--- src/rtl/fft_frame_loader.sv ---
// Streaming-to-parallel ping-pong frame buffer: assembles 8-sample frames from a
// valid/ready sample stream and presents each complete frame on a0..a7.
module fft_frame_loader #(
    parameter int unsigned N = 4
) (
    input  logic            clk,
    input  logic            rst,
    input  logic [2**N-1:0] in_data,
    input  logic            in_valid,
    input  logic            in_sof,
    output logic            in_ready,
    output logic [2**N-1:0] a0,
    output logic [2**N-1:0] a1,
    output logic [2**N-1:0] a2,
    output logic [2**N-1:0] a3,
    output logic [2**N-1:0] a4,
    output logic [2**N-1:0] a5,
    output logic [2**N-1:0] a6,
    output logic [2**N-1:0] a7,
    output logic            out_valid,
    input  logic            out_ready,
    output logic            sof_err
);

    localparam int unsigned W     = 2**N;
    localparam int unsigned DEPTH = 8;
    localparam int unsigned IW    = 3;

    logic [W-1:0]  bank_q [2][DEPTH];
    logic [W-1:0]  bank_d [2][DEPTH];
    logic [W-1:0]  a_q    [DEPTH];
    logic [W-1:0]  a_d    [DEPTH];
    logic [1:0]    full_q, full_d;
    logic          wbank_q, wbank_d;
    logic          rbank_q, rbank_d;
    logic [IW-1:0] widx_q, widx_d;
    logic          sof_err_q, sof_err_d;
    logic          accept, take;

    assign accept = in_valid && !full_q[wbank_q];
    assign take   = full_q[rbank_q] && out_ready;

    // Next-state: frame take and sample accept always hit different banks.
    always_comb begin
        bank_d    = bank_q;
        full_d    = full_q;
        wbank_d   = wbank_q;
        rbank_d   = rbank_q;
        widx_d    = widx_q;
        sof_err_d = 1'b0;
        a_d       = a_q;

        if (take) begin
            full_d[rbank_q] = 1'b0;
            rbank_d         = ~rbank_q;
        end

        if (accept) begin
            if (in_sof && (widx_q != IW'(0))) begin
                // Restart the frame: drop the partial, this sample becomes slot 0.
                bank_d[wbank_q][0] = in_data;
                widx_d             = IW'(1);
                sof_err_d          = 1'b1;
            end else begin
                bank_d[wbank_q][widx_q] = in_data;
                widx_d                  = widx_q + IW'(1);
                if (widx_q == IW'(DEPTH - 1)) begin
                    full_d[wbank_q] = 1'b1;
                    wbank_d         = ~wbank_q;
                end
            end
        end

        if (full_d[rbank_d]) begin
            a_d = bank_d[rbank_d];
        end
    end

    always_ff @(posedge clk or negedge rst) begin
        if (!rst) begin
            for (int b = 0; b < 2; b++) begin
                for (int i = 0; i < DEPTH; i++) begin
                    bank_q[b][i] <= '0;
                end
            end
            for (int i = 0; i < DEPTH; i++) begin
                a_q[i] <= '0;
            end
            full_q    <= '0;
            wbank_q   <= 1'b0;
            rbank_q   <= 1'b0;
            widx_q    <= '0;
            sof_err_q <= 1'b0;
        end else begin
            bank_q    <= bank_d;
            a_q       <= a_d;
            full_q    <= full_d;
            wbank_q   <= wbank_d;
            rbank_q   <= rbank_d;
            widx_q    <= widx_d;
            sof_err_q <= sof_err_d;
        end
    end

    assign in_ready  = !full_q[wbank_q];
    assign out_valid = full_q[rbank_q];
    assign sof_err   = sof_err_q;
    assign a0 = a_q[0];
    assign a1 = a_q[1];
    assign a2 = a_q[2];
    assign a3 = a_q[3];
    assign a4 = a_q[4];
    assign a5 = a_q[5];
    assign a6 = a_q[6];
    assign a7 = a_q[7];

endmodule

--- config.mk ---
export PLATFORM = asap7
export DESIGN_NAME = fft_frame_loader
export DESIGN_NICKNAME = d
export VERILOG_FILES = /design/src/rtl/fft_frame_loader.sv
export SDC_FILE = /design/constraint.sdc
export NUM_CORES = 1
export LEC_CHECK = 0
export BUFFER_PORTS_ARGS = -buffer_cell BUFx2_ASAP7_75t_R
export CAP_MARGIN = 15
export CORE_MARGIN = 1
export CORE_UTILIZATION = 65
export CORNER = BC
export CTS_CLUSTER_SIZE = 14
export DETAILED_ROUTE_END_ITERATION = 16
export PLACE_DENSITY_LB_ADDON = 0.08
export REMOVE_ABC_BUFFERS = 1
export SLEW_MARGIN = 20
export SYNTH_ARGS = -nofsm -noshare
export SYNTH_HDL_FRONTEND = slang
export SYNTH_SLANG_ARGS = --single-unit
--- constraint.sdc ---
# times in ps, capacitances in fF
create_clock -name clk -period 415 [get_ports clk]
set_clock_uncertainty 5 [all_clocks]
set_input_delay 41.5 -clock clk [delete_from_list [all_inputs] [get_ports clk]]
set_output_delay 41.5 -clock clk [all_outputs]
set_load 5 [all_outputs]
**Word level (Yosys, flattened, before mapping)**

Cells that the tools add are included.

- Output and inout port bits: 131
- Register bits: 392
- Logic and storage cells: 91

- Bitwise gates (word level): 9
- Eq/ne operators: 1
- $lt $le $gt $ge: 10
- Add/sub/neg operators: 1
- Muxes and demuxes: 31
- Reductions and logical operators: 10

Operator list:

| operator | count |
|---|---|
| two-way mux 128 bit | 5 |
| bitwise mux 256 bit | 2 |
| two-way mux 256 bit | 2 |
| demux 128 bit (select 1 bit) | 2 |
| demux 16 bit (select 3 bit) | 1 |
| two-way mux 16 bit | 1 |
| two-way mux 1 bit | 11 |
| two-way mux 2 bit | 4 |
| logical AND 1 bit | 7 |
| less-than comparator 1 x 2 -> 1 bit (second input constant) | 3 |
| greater-or-equal comparator 2 bit (second input constant) | 2 |
| greater-or-equal comparator 4 bit (second input constant) | 1 |
| less-than comparator 4 x 1 -> 1 bit (second input constant) | 1 |
| NOT 1 -> 2 bit | 2 |
| NOT 3 -> 4 bit | 1 |
| adder 3 x 1 -> 3 bit (second input constant) | 1 |
| equality test 3 bit (second input constant) | 1 |
| two-way mux 3 bit | 1 |
| NOT 1 bit | 3 |
| AND reduction 3 bit | 1 |
| nonzero test 3 bit | 1 |
| bitwise AND 2 bit | 1 |
| demux 1 bit (select 1 bit) | 2 |
| greater-or-equal comparator 1 bit (second input constant) | 2 |
| 4 further kinds | 4 |

**Depth between registers and ports, before layout**

Gate-level depths: netlist of the first run.

- Depth after elaboration: 13
- Gate-level depth with buffers: 10

**Worst setup path before layout of the first run**

OpenSTA, ideal clock, no wires.

- Path type: reg2reg
- Start point: register widx_q[1]
- End point: register bank_q[159] (netlist bit)
- Arrival time: 246.5 ps
- Clock period less this slack: 266.1 ps
- Data required time: 395.3 ps
- Setup slack: 148.9 ps
- Cell stages (with the launch flop): 11
- Cells stage by stage: DFFASRHQNx1 > BUFx3 > INVx1 > AND3x1 > BUFx2 > NAND2x1 > BUFx2 > BUFx2 > BUFx2 > NAND2x1 > OA21x2

RTL lines:

| what | RTL line | RTL |
|---|---|---|
| from (decl) | 36 | `logic [IW-1:0] widx_q, widx_d;` |
| from (signal assigned) | 100 | `widx_q <= widx_d;` |
| to (signal assigned) | 95 | `bank_q <= bank_d;` |
| to (decl) | 29 | `logic [W-1:0] bank_q [2][DEPTH];` |

**Final worst setup path of the first run**

- Start point: register widx_q[0]
- End point: register a_q (netlist bit a0[12])

- Longest elaborated chain between the ends: 13
- Elaborated cells between the ends (all ways): 22
- Classes of those cells: order compare (2); eq/ne (1); mux (15); bitwise (1); reduce/logical (3)

RTL lines:

| what | RTL line | RTL |
|---|---|---|
| NOT 3 -> 4 bit (implied by the code) | 65 | `bank_d[wbank_q][widx_q] = in_data;` |
| greater-or-equal comparator 4 bit (implied by the code) or less-than comparator 4 x 1 -> 1 bit (tied branches) | 65 |  |
| logical AND 1 bit (implied by the code) | 65 |  |
| two-way mux 16 bit (implied by the code) | 65 |  |
| demux 16 bit (select 3 bit) | 65 |  |
| two-way mux 128 bit (implied by the code) | 65 |  |
| demux 128 bit (select 1 bit) | 65 |  |
| bitwise mux 256 bit | 65 |  |
| two-way mux 256 bit | 59 | `if (in_sof && (widx_q != IW'(0))) begin` |
| two-way mux 256 bit | 58 | `if (accept) begin` |
| two-way mux 128 bit (implied by the code) (3 in a row) | 75 | `a_d = bank_d[rbank_d];` |
| to (signal, indexed assignment) | 87 | `a_q[i] <= '0;` |
| to (signal assigned) | 96 | `a_q <= a_d;` |
| to (decl) | 31 | `logic [W-1:0] a_q [DEPTH];` |

Several ways; a longest one is shown, not always the timed one. The select of a mux whose other input is x is not followed.
A chain may end at the register's enable or synchronous reset.

==> results.sh, run 1 <==
export IMPL_min_path_cells=3
export IMPL_irDropWorstVdd_mv=8.004
export IMPL_p_per_area_nw_per_um2=20530
export IMPL_highest_layer="M7"
export IMPL_r2r_setup_slack_ps=61
export IMPL_outcome="complete, no violations"
export IMPL_cts_tree="built"
export IMPL_leakage_nw=162.8
export IMPL_synth_seq_area_share_pct=53.91
export IMPL_viasPerCell=8.076
export IMPL_yosys_area_top_type_share_pct=53.91
export IMPL_ant_nets=0
export IMPL_dieArea_um2=510.4
export IMPL_synthCells=1828
export IMPL_finalHoldViolCount=0
export IMPL_hp_class="in2reg"
export IMPL_fin_hold_ws_ps=4.764
export IMPL_clk_latency_ps=78
export IMPL_final_max_slew_viol_count=0
export IMPL_fin_crit_sh_pct=85.33
export IMPL_drive_above_1_share_pct=25.23
export IMPL_die_w_um=22.59
export IMPL_cts_setup_buffers=0
export IMPL_drt_drc_violations_left=0
export IMPL_async_reset_ff_share_pct=100.0
export IMPL_r2r_end="a0[12]"
export IMPL_totalWireLength_um=6529
export IMPL_synth_cell_types=33
export IMPL_hold_start="in_data[8]"
export IMPL_dp_final_hpwl_um=3994
export IMPL_route_layer_m2_wl_um=1935
export IMPL_power_total_w=0.006482
export IMPL_synth_area_leaders="DFFASRHQNx1 (54%), AOI21x1 (6.0%), AND3x1 (5.6%), OA21x2 (4.9%), AO32x1 (4.9%)"
export IMPL_grt_pass1_wl_um=9998
export IMPL_syn_area_um2=275.6
export IMPL_nFillCells=2054
export IMPL_fmax_mhz=2824
export IMPL_routedWlPerCell_um=2.587
export IMPL_core_um2=415.5
export IMPL_hold_end="bank_q[120]"
export IMPL_wl_m3_um=3342
export IMPL_gr_usage_all_layers_pct=15.32
export IMPL_wl_m4_um=1062
export IMPL_reg2reg_from="widx_q[0]"
export IMPL_critPathKind="reg2reg"
export IMPL_finalNetCount=2363
export IMPL_dieHeight_um=22.59
export IMPL_io_pins=152
export IMPL_io_buffer_count=151
export IMPL_pre_cts_ws_ps=73.64
export IMPL_path_clk_slew_ps=12
export IMPL_crit_top_cell="NAND2x2"
export IMPL_end_kind="flop"
export IMPL_placementRows=75
export IMPL_clock_sinks=392
export IMPL_cts_max_level=2
export IMPL_cts_buffers=45
export IMPL_overflow=0
export IMPL_crit_family="simple AND/OR/NAND/NOR gates"
export IMPL_cp_required_ps=470
export IMPL_setup_violations=0
export IMPL_vias=20385
export IMPL_syn_area_per_cell_um2=0.1508
export IMPL_worstSetupStartpointType="flop"
export IMPL_grt_max_degree=94
export IMPL_start_util_pct=66.33
export IMPL_drt_iter0_drc=711
export IMPL_setup_ws_ps=60.86
export IMPL_antenna_cells=0
export IMPL_cts_hold_buf=47
export IMPL_cp_cell_sequence="OR2x2 -> OR4x1 -> NAND2x2 -> NAND2x2 -> NAND2x2 -> OA21x2"
export IMPL_place_congestion=0.5657
export IMPL_dp_cells=2393
export IMPL_cap_viol_max_count=0
export IMPL_clockRootBuffer="BUFx4"
export IMPL_yosysTopAreaCell="DFFASRHQNx1"
export IMPL_ys_warn_count=1
export IMPL_fin_cells=2524
export IMPL_maxSlewHeadroom_pct=43.76
export IMPL_ys_seq_elements=392
export IMPL_dr_pass1_iters=4
export IMPL_max_stage_delay_ps=75
export IMPL_crit_fanout=28
export IMPL_layout_common_cells="DFFASRHQNx1 (392), TIEHIx1 (392), INVx1 (223), BUFx2 (215), AND3x1 (175)"
export IMPL_synthFlopType="DFFASRHQNx1"
export IMPL_ff2ff_path_depth=6
export IMPL_crit_slowest_cell="DFFASRHQNx1"
export IMPL_rsz0062_at_grt="no"
export IMPL_period_minus_slack_ps=354.1
export IMPL_critical_path_buf_inv_count=0
export IMPL_tightest_slew_ps=180.0
export IMPL_area_growth_pct=14.53
export IMPL_arrival_ps=409
export IMPL_ctsLongestPathBuffers=3
export IMPL_grt_pass1_vias=18376
[logic make-up (layout without fill, tap and decap cells)]
logic type             Yosys count  count (layout)  synth area share, %
AND/OR/NAND/NOR                498             498                16.21
flip-flops                     392             392                53.91
XOR/XNOR                         1               1              0.05819
other                            1             392              0.01587
AO/OA/AOI/OAI                  547             547                21.67
buffers and inverters          389             544                8.135
[where the power goes]
part           switching (W)  internal [W]  total [W]
clock network       0.000507      0.000734    0.00124
logic                0.00149       0.00105    0.00254
registers           0.000300       0.00240    0.00270
total                0.00230       0.00418    0.00648
[final cells by class]
class	instances	area (um2)	share of cell area (%)
Inverter	224	9.827	3.113
Tap cell	150	4.374	1.386
Clock buffer	77	12.03	3.810
Tie cell	392	17.15	5.431
Clock inverter	2	0.1750	0.05542
Timing Repair Buffer	241	18.79	5.953
Multi-Input combinational cell	1046	104.7	33.18
Sequential cell	392	148.6	47.07
[synth_stat cells, types with 16 or more instances]
cell         instances
AO221x1             20
BUFx2              144
OA211x2             16
OA21x2             133
AO21x1             106
NAND2x1            112
AO32x1             116
INVx1              224
AOI21x1            141
OR2x2               79
DFFASRHQNx1        392
AND2x2              38
AND3x1             175
OR3x1               60
[tightest hold or removal path, stage by stage]
cell and delay (ps):
BUFx2 11, BUFx2 23, OA21x2 21
[how the worst max path moves through the flow]
stage / start / end / slack [ps] / cells past startpoint
CTS: widx_q[0] / a0[12] / 70 / 6
finish: widx_q[0] / a0[12] / 61 / 6
global route: widx_q[0] / a0[12] / 57 / 6
detailed placement: widx_q[0] / a0[14] / 74 / 6
floorplan: rbank_q / a1[0] / -467 / 6
global placement: widx_q[0] / a0[9] / 80 / 6
[routing by layer]
| metal | vias up | global-route usage (%) |
|---|---|---|
| M7 | - | 0 |
| M6 | 2 | 0 |
| M5 | 2 | 3.311 |
| M4 | 204 | 3.525 |
| M3 | 2048 | 32.29 |
| M2 | 11247 | 36.22 |
| M1 | 6882 | - |
[state kept, by name (all words and copies together) (netlist names)]
| register | count |
|---|---|
| a1 | 16 |
| a6 | 16 |
| sof_err | 1 |
| a7 | 16 |
| a4 | 16 |
| a0 | 16 |
| full_q | 2 |
| rbank_q | 1 |
| bank_q | 256 |
| a3 | 16 |
| a5 | 16 |
| a2 | 16 |
| widx_q | 3 |
| wbank_q | 1 |
[through the flow]
step / instance area [um2] / utilization (%) / setup TNS (ps)
3_3_place_gp: 299.6 / 72.10 / 0
6_report: 315.7 / 75.97 / 0
2_1_floorplan: 280.1 / - / -60715
5_1_grt: 315.7 / 75.97 / 0
4_1_cts: 315.3 / 75.88 / 0
3_5_place_dp: 299.6 / 72.10 / 0
Note: power is estimated with default switching activity, not from simulation.
==> run 2, diff against run 1 <==
--- a/config.mk
+++ b/config.mk
@@ -7,6 +7,7 @@
 export LEC_CHECK = 0
 export BUFFER_PORTS_ARGS = -buffer_cell BUFx2_ASAP7_75t_R
 export CAP_MARGIN = 15
+export CORE_ASPECT_RATIO = 1.4
 export CORE_MARGIN = 1
 export CORE_UTILIZATION = 65
 export CORNER = BC
==> run 2 against run 1 <==
  * Non-clock buffer count is 8 lower
  * Highest routed layer unchanged
  * Via count shrank 2.4%
  * Fmax fell by 5.3%
  * Largest cell class unchanged
==> results.sh, run 2 (synthesis gave the netlist of run 1 again) <==
export IMPL_ctsLongestPathBuffers=3
export IMPL_cp_required_ps=469
export IMPL_cts_hold_buf=48
export IMPL_clockRootBuffer="BUFx8"
export IMPL_multi_input_area_um2=104.7
export IMPL_final_max_slew_viol_count=0
export IMPL_irDropWorstVdd_mv=6.185
export IMPL_dp_final_hpwl_um=3965
export IMPL_ff_latch_area_um2=148.6
export IMPL_layout_common_cells="DFFASRHQNx1 (392), TIEHIx1 (392), INVx1 (223), BUFx2 (198), AND3x1 (175)"
export IMPL_leakage_nw=161.8
export IMPL_crit_fanout=82
export IMPL_cts_buffers=31
export IMPL_area_growth_pct=13.74
export IMPL_clk_latency_ps=79
export IMPL_cts_max_level=1
export IMPL_place_congestion=0.5738
export IMPL_tns_ps=0
export IMPL_ant_nets=0
export IMPL_cts_setup_buffers=0
export IMPL_fmax_mhz=2673
export IMPL_rsz0062_at_grt="no"
export IMPL_nFillCells=2068
export IMPL_power_total_w=0.006410
export IMPL_cap_viol_max_count=0
export IMPL_routedWlPerCell_um=2.579
export IMPL_grt_max_degree=98
export IMPL_grt_pass1_vias=18222
export IMPL_totalWireLength_um=6441
export IMPL_critPathKind="reg2reg"
export IMPL_max_stage_delay_ps=80
export IMPL_path_clk_slew_ps=11
export IMPL_tightest_slew_ps=211.1
export IMPL_io_buffer_count=151
export IMPL_io_pins=152
export IMPL_p_per_area_nw_per_um2=20450
export IMPL_clock_sinks=392
export IMPL_gr_usage_all_layers_pct=15.04
export IMPL_drt_drc_violations_left=0
export IMPL_outcome="complete, no violations"
export IMPL_die_w_um=19.40
export IMPL_drive_above_1_share_pct=23.46
export IMPL_vias=19904
export IMPL_regMostFlops="bank_q"
export IMPL_placed_area_um2=300.3
export IMPL_dieArea_um2=511.5
export IMPL_cts_tree="built"
export IMPL_grt_pass1_wl_um=9991
export IMPL_period_minus_slack_ps=374.1
export IMPL_start_util_pct=66.17
export IMPL_crit_top_cell="NAND2x2"
export IMPL_antenna_cells=0
export IMPL_crit_slowest_cell="DFFASRHQNx1"
export IMPL_largest_reg_flops=256
export IMPL_dieHeight_um=26.36
export IMPL_arrival_ps=428
export IMPL_final_cell_area_um2=313.5
export IMPL_overflow=0
export IMPL_fin_crit_sh_pct=90.14
export IMPL_drt_iter0_drc=708
export IMPL_finalHoldViolCount=0
export IMPL_cp_cell_sequence="INVx1 -> AND2x2 -> AO21x1 -> NAND2x2 -> BUFx6f -> NAND2x2 -> OA21x2"
export IMPL_hp_class="in2reg"
export IMPL_worstSetupStartpointType="flop"
export IMPL_finalNetCount=2341
export IMPL_cts_resized=0
export IMPL_placementRows=89
export IMPL_end_kind="flop"
export IMPL_maxSlewHeadroom_pct=34.04
export IMPL_setup_violations=0
export IMPL_dr_pass1_iters=4
export IMPL_core_um2=416.5
export IMPL_viasPerCell=7.971
[run 2: changes by cell type in the layout (fill, tap and decap cells not counted), sizes merged]
| cell | delta |
|---|---|
| BUF | -54 |
| INV | -1 |
[run 2: worst max-delay path: cells and delay by family, from the launching register on]
family	cells	cell delay, ps
compound gates	2	59
buf+inv	2	69
flops	1	80
simple gates	3	115
[run 2: path summary, 6_finish.rpt]
| path | end | start | slack, ps | cells past startpoint |
|---|---|---|---|---|
| worst max-delay path | a0[2] | widx_q[2] | 41 | 7 |
| worst min-delay path | bank_q[209] | in_data[1] | 4 | 3 |
| worst max register to register | a0[2] | widx_q[2] | 41 | 7 |
| worst min register to register | bank_q[179] | bank_q[179] | 32 | 1 |
| max in group asynchronous | bank_q[251] | rst | 318 | 4 |
| min in group asynchronous | a5[5] | rst | 7 | 4 |
[run 2: metal layers]
layer	share of wire (%)	vias to the layer above	GRT usage [%]	wire, um
M4	15	165	2.575	964
M5	2.8	2	3.049	182
M7	0.16	-	0.2070	10
M1	-	6804	-	-
M2	29	10986	34.62	1852
M3	53	1945	33.11	3431
M6	0	2	0.07278	0
[run 2: cell type report]
cell class / instances / area share (%)
inverter: 224 / 3.135
tie: 392 / 5.469
clock inverter: 1 / 0.04651
tap: 178 / 1.656
timing repair buffer: 233 / 5.851
multi-input combinational: 1046 / 33.41
sequential: 392 / 47.40
clock buffer: 31 / 3.032
[run 2: through the flow]
| step | worst slack (ps) | cells | hold slack [ps] | util, % |
|---|---|---|---|---|
| 6_report | 40.90 | 2497 | 3.599 | 75.26 |
| 5_1_grt | 43.20 | 2497 | 1.983 | 75.26 |
| 4_1_cts | 58.46 | 2497 | 0.1142 | 75.26 |
| 3_5_place_dp | 61.22 | 2417 | 32.09 | 72.11 |
| 3_3_place_gp | 66.19 | 2417 | 31.70 | 72.11 |
| 2_1_floorplan | -467.4 | 2054 | 19.60 | - |
[run 2: power by group]
part / switching [W] / internal [W]
registers: 0.000313 / 0.00240
clock network: 0.000514 / 0.000660
logic: 0.00148 / 0.00104
total: 0.00230 / 0.00411
==> run 3, diff against run 2 <==
--- a/config.mk
+++ b/config.mk
@@ -5,6 +5,7 @@
 export SDC_FILE = /design/constraint.sdc
 export NUM_CORES = 1
 export LEC_CHECK = 0
+export ABC_AREA = 1
 export BUFFER_PORTS_ARGS = -buffer_cell BUFx2_ASAP7_75t_R
 export CAP_MARGIN = 15
 export CORE_ASPECT_RATIO = 1.4
@@ -15,7 +16,7 @@
 export DETAILED_ROUTE_END_ITERATION = 16
 export PLACE_DENSITY_LB_ADDON = 0.08
 export REMOVE_ABC_BUFFERS = 1
-export SLEW_MARGIN = 20
+export SLEW_MARGIN = 10
 export SYNTH_ARGS = -nofsm -noshare
 export SYNTH_HDL_FRONTEND = slang
 export SYNTH_SLANG_ARGS = --single-unit
==> run 3 against run 2 <==
  * Power is 0.12% lower
  * Wire length is 24% higher
  * Sequential share of layout area is 9.9 points lower
  * Non-clock buffer count is 9 lower
  * Count of clock-buffer cells in the layout stayed put
  * Flip-flop and latch count stayed put
  * Die area is 29% higher
  * Critical path type unchanged
  * Critical endpoint is now a4[2]
  * Largest cell class is now multi-input gates
  * Highest routed layer is now M5
==> results.sh, run 3 <==
export IMPL_arrival_ps=422
export IMPL_ys_warn_count=1
export IMPL_core_um2=554.1
export IMPL_syn_area_um2=363.1
export IMPL_cts_setup_buffers=0
export IMPL_synth_compound_area_share_pct=23.69
export IMPL_drt_iter0_drc=504
export IMPL_outcome="complete, no violations"
export IMPL_io_pins=152
export IMPL_cts_tree="built"
export IMPL_totalWireLength_um=7993
export IMPL_ctsLongestPathBuffers=3
export IMPL_worstSetupStartpointType="flop"
export IMPL_nFillCells=2935
export IMPL_grt_pass1_vias=22598
export IMPL_die_w_um=21.98
export IMPL_wl_m3_um=4259
export IMPL_final_util_pct=71.59
export IMPL_setup_violations=0
export IMPL_area_growth_pct=9.247
export IMPL_yosys_area_top_type_share_pct=40.92
export IMPL_synth_xor_area_share_pct=0.04417
export IMPL_ff2ff_path_depth=9
export IMPL_finalNetCount=3043
export IMPL_p_int_w=0.003285
export IMPL_crit_fanout=88
export IMPL_layout_common_cells="NAND2x1 (433), OAI21x1 (394), DFFASRHQNx1 (392), TIEHIx1 (392), INVx1 (365)"
export IMPL_cp_required_ps=480
export IMPL_cap_viol_max_count=0
export IMPL_layout_commonest_cell="NAND2x1"
export IMPL_vias=24561
export IMPL_hp_class="in2reg"
export IMPL_swShare_pct=48.68
export IMPL_cts_buffers=31
export IMPL_fin_crit_sh_pct=86.02
export IMPL_start_util_pct=65.53
export IMPL_critPathKind="reg2reg"
export IMPL_end_kind="flop"
export IMPL_yosysTopAreaCell="DFFASRHQNx1"
export IMPL_antenna_cells=0
export IMPL_clock_sinks=392
export IMPL_grt_max_degree=136
export IMPL_clk_latency_ps=76
export IMPL_power_frac_seq_pct=30.0
export IMPL_syn_area_per_cell_um2=0.1405
export IMPL_final_max_slew_viol_count=0
export IMPL_gr_usage_all_layers_pct=14.65
export IMPL_io_buffer_count=151
export IMPL_place_congestion=0.5801
export IMPL_synthAdderAreaFrac_pct=0
export IMPL_largest_reg_flops=256
export IMPL_synth_comb_area_leader="simple AND/OR/NAND/NOR gates"
export IMPL_period_minus_slack_ps=357.0
export IMPL_finalHoldViolCount=0
export IMPL_grt_pass1_wl_um=12440
export IMPL_clockPowerShare_pct=18.3
export IMPL_synthTopCellsByCount="NAND2x1 (434), OAI21x1 (394), DFFASRHQNx1 (392)"
export IMPL_dp_cells=3183
export IMPL_drive_above_1_share_pct=9.868
export IMPL_p_per_area_nw_per_um2=16140
export IMPL_drt_drc_violations_left=0
export IMPL_synthCells=2584
export IMPL_comb_power_share_pct=51.8
export IMPL_tightest_slew_ps=290.7
export IMPL_synthFlopType="DFFASRHQNx1"
export IMPL_rsz0062_at_grt="no"
export IMPL_min_path_cells=4
export IMPL_route_layer_m2_wl_um=2567
export IMPL_regMostFlops="bank_q"
export IMPL_dieHeight_um=29.97
export IMPL_placementRows=103
export IMPL_switchingPower_w=0.003117
export IMPL_synth_seq_area_share_pct=40.92
export IMPL_yosys_area_share_simple_pct=25.90
export IMPL_viasPerCell=7.613
export IMPL_cts_max_level=1
export IMPL_ys_seq_elements=392
export IMPL_irDropWorstVdd_mv=8.408
export IMPL_leakage_nw=186.6
export IMPL_maxSlewHeadroom_pct=9.151
export IMPL_clockRootBuffer="BUFx8"
export IMPL_synth_area_leaders="DFFASRHQNx1 (41%), OAI21x1 (13%), NAND2x1 (10%), NAND3x1 (10%), AOI21x1 (9.3%)"
export IMPL_dp_final_hpwl_um=5006
export IMPL_synth_most_common_cell="NAND2x1"
export IMPL_fin_cells=3226
export IMPL_wl_m4_um=1000
export IMPL_overflow=0
export IMPL_dr_pass1_iters=6
export IMPL_path_clk_slew_ps=12
export IMPL_async_reset_ff_share_pct=100.0
export IMPL_synth_cell_types=29
export IMPL_ant_nets=0
export IMPL_routedWlPerCell_um=2.478
export IMPL_fmax_mhz=2801
export IMPL_dieArea_um2=658.5
==> run 3: kinds of logic (layout without fill, tap and decap cells) <==
group,count (synthesis),after routing
AND/OR/NAND/NOR,858,858
other,1,392
AO/OA/AOI/OAI,750,750
XOR/XNOR,1,1
buffers and inverters,582,627
flip-flops,392,392
==> run 3: cell type report <==
class	instances	area (um2)	share of cell area (%)
Tie cell	392	17.15	4.322
Multi-Input combinational cell	1609	180.3	45.46
Clock buffer	31	9.506	2.396
Inverter	372	16.40	4.135
Tap cell	206	6.007	1.514
Sequential cell	392	148.6	37.46
Timing Repair Buffer	224	18.72	4.719
==> run 3: stage by stage <==
step	hold slack [ps]	TNS, ps	setup WS, ps	cell area (um2)	power (W)
after detailed placement	39.32	0	70.23	386.3	0.005225
after global routing	0.1546	0	50.98	396.7	0.006589
after floorplan	19.60	-426604	-1506	362.3	0.004862
after CTS	0.09128	0	66.48	396.6	0.006393
final	5.025	0	58.01	396.7	0.006402
after global placement	39.11	0	74.19	386.3	0.005187
==> run 3: what timing repair did <==
action                    4_1_cts  5_1_grt
hold endpoints to repair       71        1
gates resized for setup         0        0
hold buffers                   11        1
==> run 3: worst max-delay path: stages (launching register included) <==
cell and delay, ps:
DFFASRHQNx1 73, AND2x2 28, AOI21x1 12, NOR2x2 26, BUFx24 37, BUFx3 58
NAND3x1 28, AOI21x1 12, OAI21x1 15, NAND2x1 7
==> run 3: path summary, 6_finish.rpt <==
kind                                  from           to  slack, ps
worst max-delay path             widx_q[0]        a4[2]         58
worst max register to register   widx_q[0]        a4[2]         58
worst min register to register  bank_q[39]   bank_q[39]         40
min in group asynchronous              rst        a4[6]         13
worst min-delay path            in_data[6]  bank_q[134]          5
max in group asynchronous              rst  bank_q[170]        241
==> run 3: routing by layer <==
metal / vias to the layer above / track usage [%] / part of all wire (%)
M7: - / 0 / 0
M6: 0 / 0 / 0
M5: 0 / 2.152 / 2.1
M4: 133 / 2.306 / 13
M3: 1786 / 32.16 / 53
M2: 13966 / 34.67 / 32
M1: 8676 / - / -
==> run 3: power groups by stage <==
stage / registers, W / logic [W] / clock network [W]
6_report: 0.00192 / 0.00331 / 0.00117
4_1_cts: 0.00192 / 0.00330 / 0.00118
3_5_place_dp: 0.00194 / 0.00328 / 0
5_1_grt: 0.00194 / 0.00344 / 0.00122
3_3_place_gp: 0.00193 / 0.00325 / 0
2_1_floorplan: 0.00199 / 0.00287 / 0
